--- config.mk ---
export PLATFORM = ihp-sg13g2
export DESIGN_NAME = param_cpu_core
export DESIGN_NICKNAME = d
export VERILOG_FILES = /design/src/rtl/param_cpu_core.sv
export SDC_FILE = /design/constraint.sdc
export NUM_CORES = 1
export LEC_CHECK = 0
export BUFFER_PORTS_ARGS = -buffer_cell sg13g2_buf_1
export CORE_ASPECT_RATIO = 1.75
export CORE_MARGIN = 20
export CORE_UTILIZATION = 60
export CTS_BUF_LIST = sg13g2_buf_8
export DETAILED_ROUTE_END_ITERATION = 12
export GPL_ROUTABILITY_DRIVEN = 0
export PLACE_DENSITY = 0.8
export SYNTH_ARGS = -nofsm -noshare
export SYNTH_HDL_FRONTEND = slang
export SYNTH_SLANG_ARGS = --single-unit
--- constraint.sdc ---
create_clock -name clk -period 2.5 [get_ports clk]
set_clock_uncertainty 0.15 [all_clocks]
set_input_delay 0.375 -clock clk [delete_from_list [all_inputs] [get_ports clk]]
set_output_delay 0.375 -clock clk [all_outputs]
set_load 0.03 [all_outputs]
--- src/rtl/param_cpu_core.sv ---
// Parametrised multi-cycle CPU core: register file, synchronous data memory, flagged ALU,
// and an IDLE/DECODE/EXECUTE/MEM/WRITEBACK sequencer fed through a valid/ready handshake.
module param_cpu_core #(
  parameter int DATA_WIDTH    = 8,
  parameter int ADDR_BITS     = 5,
  parameter int REG_ADDR_BITS = 2,
  parameter int INSTR_WIDTH   = 6 + 3 * REG_ADDR_BITS + DATA_WIDTH
) (
  input  logic                                       clk,
  input  logic                                       rst,
  input  logic [INSTR_WIDTH-1:0]                     instr,
  input  logic                                       instr_valid,
  output logic                                       instr_ready,
  output logic                                       retire,
  output logic                                       illegal_op,
  output logic                                       flag_z,
  output logic                                       flag_c,
  output logic [(2**REG_ADDR_BITS)*DATA_WIDTH-1:0]   regs_flat
);

  localparam int NUM_REGS  = 2 ** REG_ADDR_BITS;
  localparam int MEM_WORDS = 2 ** ADDR_BITS;

  localparam logic [1:0] CLS_NOP   = 2'b00;
  localparam logic [1:0] CLS_ALU   = 2'b01;
  localparam logic [1:0] CLS_LOAD  = 2'b10;
  localparam logic [1:0] CLS_STORE = 2'b11;

  typedef enum logic [2:0] {
    S_IDLE      = 3'd0,
    S_DECODE    = 3'd1,
    S_EXECUTE   = 3'd2,
    S_MEM       = 3'd3,
    S_WRITEBACK = 3'd4
  } state_t;

  state_t                   state_q, state_d;
  logic [INSTR_WIDTH-1:0]   ir_q, ir_d;
  logic [DATA_WIDTH-1:0]    opa_q, opa_d, opb_q, opb_d, opz_q, opz_d;
  logic [DATA_WIDTH-1:0]    alu_q, alu_d, rdata_q, rdata_d;
  logic                     carry_q, carry_d;
  logic [ADDR_BITS-1:0]     addr_q, addr_d;
  logic                     retire_q, retire_d, illegal_q, illegal_d;
  logic                     flag_z_q, flag_z_d, flag_c_q, flag_c_d;
  logic [DATA_WIDTH-1:0]    reg_q [NUM_REGS];
  logic [DATA_WIDTH-1:0]    reg_d [NUM_REGS];
  logic [DATA_WIDTH-1:0]    mem_q [MEM_WORDS];
  logic                     mem_we_s;
  logic [DATA_WIDTH:0]      wide_s;

  logic [1:0]               cls_s;
  logic [REG_ADDR_BITS-1:0] rd_s, rs1_s, rs2_s;
  logic [DATA_WIDTH-1:0]    imm_s;
  logic [3:0]               op_s;

  assign cls_s = ir_q[INSTR_WIDTH-1 -: 2];
  assign rd_s  = ir_q[4 + DATA_WIDTH + 2 * REG_ADDR_BITS +: REG_ADDR_BITS];
  assign rs1_s = ir_q[4 + DATA_WIDTH + REG_ADDR_BITS +: REG_ADDR_BITS];
  assign rs2_s = ir_q[4 + DATA_WIDTH +: REG_ADDR_BITS];
  assign imm_s = ir_q[4 +: DATA_WIDTH];
  assign op_s  = ir_q[3:0];

  // Sequencer next state, datapath latches and register/flag writeback.
  always_comb begin
    state_d   = state_q;
    ir_d      = ir_q;
    opa_d     = opa_q;
    opb_d     = opb_q;
    opz_d     = opz_q;
    alu_d     = alu_q;
    carry_d   = carry_q;
    addr_d    = addr_q;
    rdata_d   = rdata_q;
    retire_d  = 1'b0;
    illegal_d = 1'b0;
    flag_z_d  = flag_z_q;
    flag_c_d  = flag_c_q;
    reg_d     = reg_q;
    wide_s    = '0;
    case (state_q)
      S_IDLE: begin
        if (instr_valid) begin
          ir_d     = instr;
          state_d  = S_DECODE;
          retire_d = (instr[INSTR_WIDTH-1 -: 2] == CLS_NOP);
        end else begin
          state_d = S_IDLE;
        end
      end
      S_DECODE: begin
        opa_d = reg_q[rs1_s];
        opb_d = reg_q[rs2_s];
        opz_d = reg_q[rd_s];
        if (cls_s == CLS_NOP) begin
          state_d = S_IDLE;
        end else begin
          state_d = S_EXECUTE;
        end
      end
      S_EXECUTE: begin
        if (cls_s == CLS_ALU) begin
          state_d  = S_WRITEBACK;
          retire_d = 1'b1;
          carry_d  = 1'b0;
          case (op_s)
            4'd0: begin
              wide_s  = {1'b0, opa_q} + {1'b0, opb_q};
              alu_d   = wide_s[DATA_WIDTH-1:0];
              carry_d = wide_s[DATA_WIDTH];
            end
            4'd1: begin
              // The extra MSB of the widened difference is the borrow (opA < opB).
              wide_s  = {1'b0, opa_q} - {1'b0, opb_q};
              alu_d   = wide_s[DATA_WIDTH-1:0];
              carry_d = wide_s[DATA_WIDTH];
            end
            4'd2: alu_d = opa_q & opb_q;
            4'd3: alu_d = opa_q | opb_q;
            4'd4: alu_d = opa_q ^ opb_q;
            4'd5: alu_d = {opa_q[DATA_WIDTH-2:0], 1'b0};
            4'd6: alu_d = {1'b0, opa_q[DATA_WIDTH-1:1]};
            4'd7: begin
              wide_s  = {1'b0, opa_q} + {1'b0, imm_s};
              alu_d   = wide_s[DATA_WIDTH-1:0];
              carry_d = wide_s[DATA_WIDTH];
            end
            default: begin
              illegal_d = 1'b1;
              carry_d   = carry_q;
            end
          endcase
        end else begin
          wide_s  = {1'b0, opa_q} + {1'b0, imm_s};
          addr_d  = ADDR_BITS'(wide_s);
          state_d = S_MEM;
        end
      end
      S_MEM: begin
        if (cls_s == CLS_LOAD) begin
          rdata_d = mem_q[addr_q];
        end else begin
          rdata_d = rdata_q;
        end
        state_d  = S_WRITEBACK;
        retire_d = 1'b1;
      end
      S_WRITEBACK: begin
        state_d = S_IDLE;
        if (cls_s == CLS_ALU && !illegal_q) begin
          reg_d[rd_s] = alu_q;
          flag_z_d    = (alu_q == {DATA_WIDTH{1'b0}});
          flag_c_d    = carry_q;
        end else if (cls_s == CLS_LOAD) begin
          reg_d[rd_s] = rdata_q;
        end else begin
          reg_d = reg_q;
        end
      end
      default: state_d = S_IDLE;
    endcase
  end

  // State and datapath registers; reset restores reg i = i and clears flags/pulses.
  always_ff @(posedge clk) begin
    if (rst) begin
      state_q   <= S_IDLE;
      ir_q      <= '0;
      opa_q     <= '0;
      opb_q     <= '0;
      opz_q     <= '0;
      alu_q     <= '0;
      carry_q   <= 1'b0;
      addr_q    <= '0;
      rdata_q   <= '0;
      retire_q  <= 1'b0;
      illegal_q <= 1'b0;
      flag_z_q  <= 1'b0;
      flag_c_q  <= 1'b0;
      for (int i = 0; i < NUM_REGS; i++) begin
        reg_q[i] <= DATA_WIDTH'(i);
      end
    end else begin
      state_q   <= state_d;
      ir_q      <= ir_d;
      opa_q     <= opa_d;
      opb_q     <= opb_d;
      opz_q     <= opz_d;
      alu_q     <= alu_d;
      carry_q   <= carry_d;
      addr_q    <= addr_d;
      rdata_q   <= rdata_d;
      retire_q  <= retire_d;
      illegal_q <= illegal_d;
      flag_z_q  <= flag_z_d;
      flag_c_q  <= flag_c_d;
      reg_q     <= reg_d;
    end
  end

  // Reset in the MEM cycle must suppress the write, so rst gates the enable.
  assign mem_we_s = !rst && (state_q == S_MEM) && (cls_s == CLS_STORE);

  // Data memory storage; contents survive reset.
  always_ff @(posedge clk) begin
    if (mem_we_s) begin
      mem_q[addr_q] <= opz_q;
    end
  end

  for (genvar g = 0; g < NUM_REGS; g++) begin : g_flat
    assign regs_flat[g*DATA_WIDTH +: DATA_WIDTH] = reg_q[g];
  end

  assign instr_ready = (state_q == S_IDLE);
  assign retire      = retire_q;
  assign illegal_op  = illegal_q;
  assign flag_z      = flag_z_q;
  assign flag_c      = flag_c_q;

endmodule

==> flow_summary_export.csv <==
group,metric,value,unit
die,taps,0,
sta,fin_ws,0.3027,ns
finish,syn_to_final_growth,10.35,%
global_routing,track_usage,11.21,%
finish,multiInputGateArea,14540,sq um
sta,drv_fanout,0,
finish,fillers,2534,
hold_path,worstHoldEndpoint,"ir_q[13]",
sta,maxSlewViolCount,0,
finish,antenna_cells,0,
clocking,postCtsHoldBufs,0,
yosys,synth-seq-cells,361,
route,drt_iter0_markers,997,
worst_setup_path,ff2ff_path_depth,7,
global_routing,grt_pass1_vias,13490,
power_and_ir_drop,leakage,1.373,uW
route,routedWlPerCell,32.31,microns
worst_setup_path,endpoint_kind,"flip-flop",
global_routing,antenna_found_initial,0,
worst_setup_path,regToRegSetupSlack,0.30,ns
route,route.metal3.wl,22.75,mm
sta,fin_crit,2.197,ns
power_and_ir_drop,vdd_drop_max,4.535,mV
hold_path,hold_path_class,"in2reg",
worst_setup_path,cp_max_fo,8,
hold_path,min-delay-start,"instr[13]",
route,wl_metal4,6.638,mm
placement,port-buffer-count,59,
global_routing,grt_pass1_wl,100.6,mm
route,detail-route-antenna-nets,0,
clocking,h-tree-depth,3,
die,die_area,78790,sq um
placement,hpwlAfterDp,52.49,mm
yosys,synthFlopType,"dfrbpq_1",
clocking,cts.sinks,361,
clocking,cts_root_buffer,"buf_8",
sta,setup_violations,0,
yosys,synth_seq_area_share,51.45,%
die,coreArea,56620,sq um
yosys,synth_area,34370,sq um
die,dieHeight,356.6,microns
route,via_count,13630,
finish,finalNetCount,2087,
route,viasPerCell,6.595,
route,drt_pre_antenna_iters,5,
run,drv_cap,0,
clocking,ctsLongestPathBuffers,3,
worst_setup_path,cp-start-kind,"flip-flop",
worst_setup_path,r2r-end,"mem_q[19][1]",
global_routing,overflow,0,
clocking,worstSkewPairLatency,0.31,ns
power_and_ir_drop,power_density,309.1,nW/um^2
clocking,cts_resized,0,
route,wl,66.75,mm
yosys,netlist-cell-type-count,38,
sta,finalCritPeriodShare,87.89,%
sta,fin_setup_tns,0,ns
yosys,yosysWarnings,1,
worst_setup_path,timing.rr.start,"state_q[0]",
die,initial_core_util,60.70,%
route,drc,0,
yosys,synthCells,1640,
worst_setup_path,crit_arrival,2.23,ns
yosys,avgSynthCellArea,20.96,sq um
die,num_io_pins,60,
sta,fmax,455.1,MHz
sta,slew-limit-headroom,78.79,%
clocking,post-cts-setup-buffer-count,0,
outcome,status,"finished, final reports clean",
placement,dp_slack,0.2768,ns
sta,whs,0.08922,ns
route,maxUsedRoutingLayer,"Metal5",
clocking,cts_made_buffers,55,
global_routing,grt_max_degree,9,
sta,hold_viol_final,0,
worst_setup_path,crit_type,"reg2reg",
route,metal2_length,37.33,mm
sta,worst_pin_slew,0.5318,ns
worst_setup_path,crit_required,2.54,ns
finish,register_area,17690,sq um
die,die_w,220.9,microns
power_and_ir_drop,total_power,11720,uW
sta,rsz0062_at_grt,"no",
die,rows,83,
finish,drive_gt1_share,4.163,%
finish,instances_no_fill,2066,
clocking,tritoncts,"done",
clocking,clkTransAtPathRegs,0.03,ns
placement,post-place-cells,2007,
hold_path,worstHoldPathCells,3,
power by group:
group | internal, uW | switching (uW)
Clock | 1690 | 1420
Combinational | 363 | 349
Sequential | 7860 | 46.7
Total | 9910 | 1810
layout make-up:
type | instances | area share (%)
flip-flops and latches | 361 | 46.63
repair buffers | 214 | 4.195
tie cells | 361 | 6.908
clock buffers | 57 | 3.545
inverters | 20 | 0.3157
multi-input cells | 1051 | 38.35
clock inverters | 2 | 0.06219
kinds of logic (layout without fill, tap and decap cells):
| kind of cell | count (synthesis) | after routing | share of synthesized area, % |
|---|---|---|---|
| compound gates | 212 | 212 | 6.015 |
| xor+xnor | 23 | 23 | 0.9713 |
| buf+inv | 227 | 293 | 6.213 |
| flops | 361 | 361 | 51.45 |
| mux | 365 | 365 | 24.55 |
| other cells | 1 | 361 | 0.02112 |
| simple gates | 451 | 451 | 10.77 |
per-layer routing:
metal | vias up | track usage (%)
Metal2 | 6342 | 31.70
Metal5 | - | 0
Metal3 | 663 | 13.34
Metal4 | 8 | 1.981
Metal1 | 6612 | -
synth_stat cells, drive strengths merged (17+ instances only):
library cell / instances / area [sq um]
a21oi: 100 / 923.5
a22oi: 26 / 282.1
and2: 28 / 254.0
buf: 207 / 2016
dfrbpq: 361 / 17680
inv: 20 / 119.8
mux2: 274 / 4971
mux4: 91 / 3467
nand2: 167 / 1212
nand3: 23 / 208.7
nor2: 105 / 762.0
nor2b: 31 / 284.9
nor3: 44 / 413.7
o21ai: 69 / 626.0
xnor2: 17 / 246.8
worst max-delay path, stage by stage (launching register included):
cell	delay, ns
dfrbpq_1	0.26
and2_1	0.14
nand2_1	0.10
nor3_2	0.21
nand2_1	0.14
nor2_1	0.36
nand2_1	0.49
mux2_1	0.22
flip-flops by register name (all words and copies together), names as in the netlist:
| signal | cells |
|---|---|
| state_q | 3 |
| opa_q | 8 |
| mem_q | 256 |
| rdata_q | 8 |
| ir_q | 20 |
| opb_q | 8 |
| flag_c | 1 |
| flag_z | 1 |
| opz_q | 8 |
| retire | 1 |
| regs_flat | 32 |
| illegal_op | 1 |
| addr_q | 5 |
| carry_q | 1 |
| alu_q | 8 |
metrics by stage:
| stage | util (%) | cell area, sq um |
|---|---|---|
| after floorplan | - | 36980 |
| after global placement | 64.57 | 36560 |
| after detailed placement | 64.57 | 36560 |
| after CTS | 66.98 | 37930 |
| after global routing | 66.98 | 37930 |
| final | 66.98 | 37930 |
how the worst max path moves through the flow:
| stage | endpoint | cells after the start | start | slack, ns |
|---|---|---|---|---|
| after floorplan | mem_q[4][0] | 9 | rst | 0.95 |
| after global placement | mem_q[19][0] | 7 | rst | 0.32 |
| after detailed placement | mem_q[19][1] | 7 | rst | 0.28 |
| after CTS | mem_q[19][1] | 7 | state_q[0] | 0.35 |
| after global routing | mem_q[19][5] | 7 | state_q[0] | 0.19 |
| final | mem_q[19][1] | 7 | state_q[0] | 0.30 |
cells in the final DEF, fill, tap and decap left out, drive strengths merged:
| cell | instances |
|---|---|
| dfrbpq | 361 |
| tiehi | 361 |
| mux2 | 274 |
| buf | 271 |
| nand2 | 167 |
| nor2 | 105 |
| a21oi | 100 |
| mux4 | 91 |
| o21ai | 69 |
| nor3 | 44 |
| nor2b | 31 |
| and2 | 28 |
| a22oi | 26 |
| nand3 | 23 |
| inv | 22 |
| xnor2 | 17 |
| nand2b | 16 |
| or2 | 13 |
| a221oi | 11 |
| nand4 | 9 |
| nor4 | 9 |
| xor2 | 6 |
| a21o | 6 |
| nand3b | 3 |
| and3 | 2 |
| or3 | 1 |
Power figures use the tool's default switching activity.
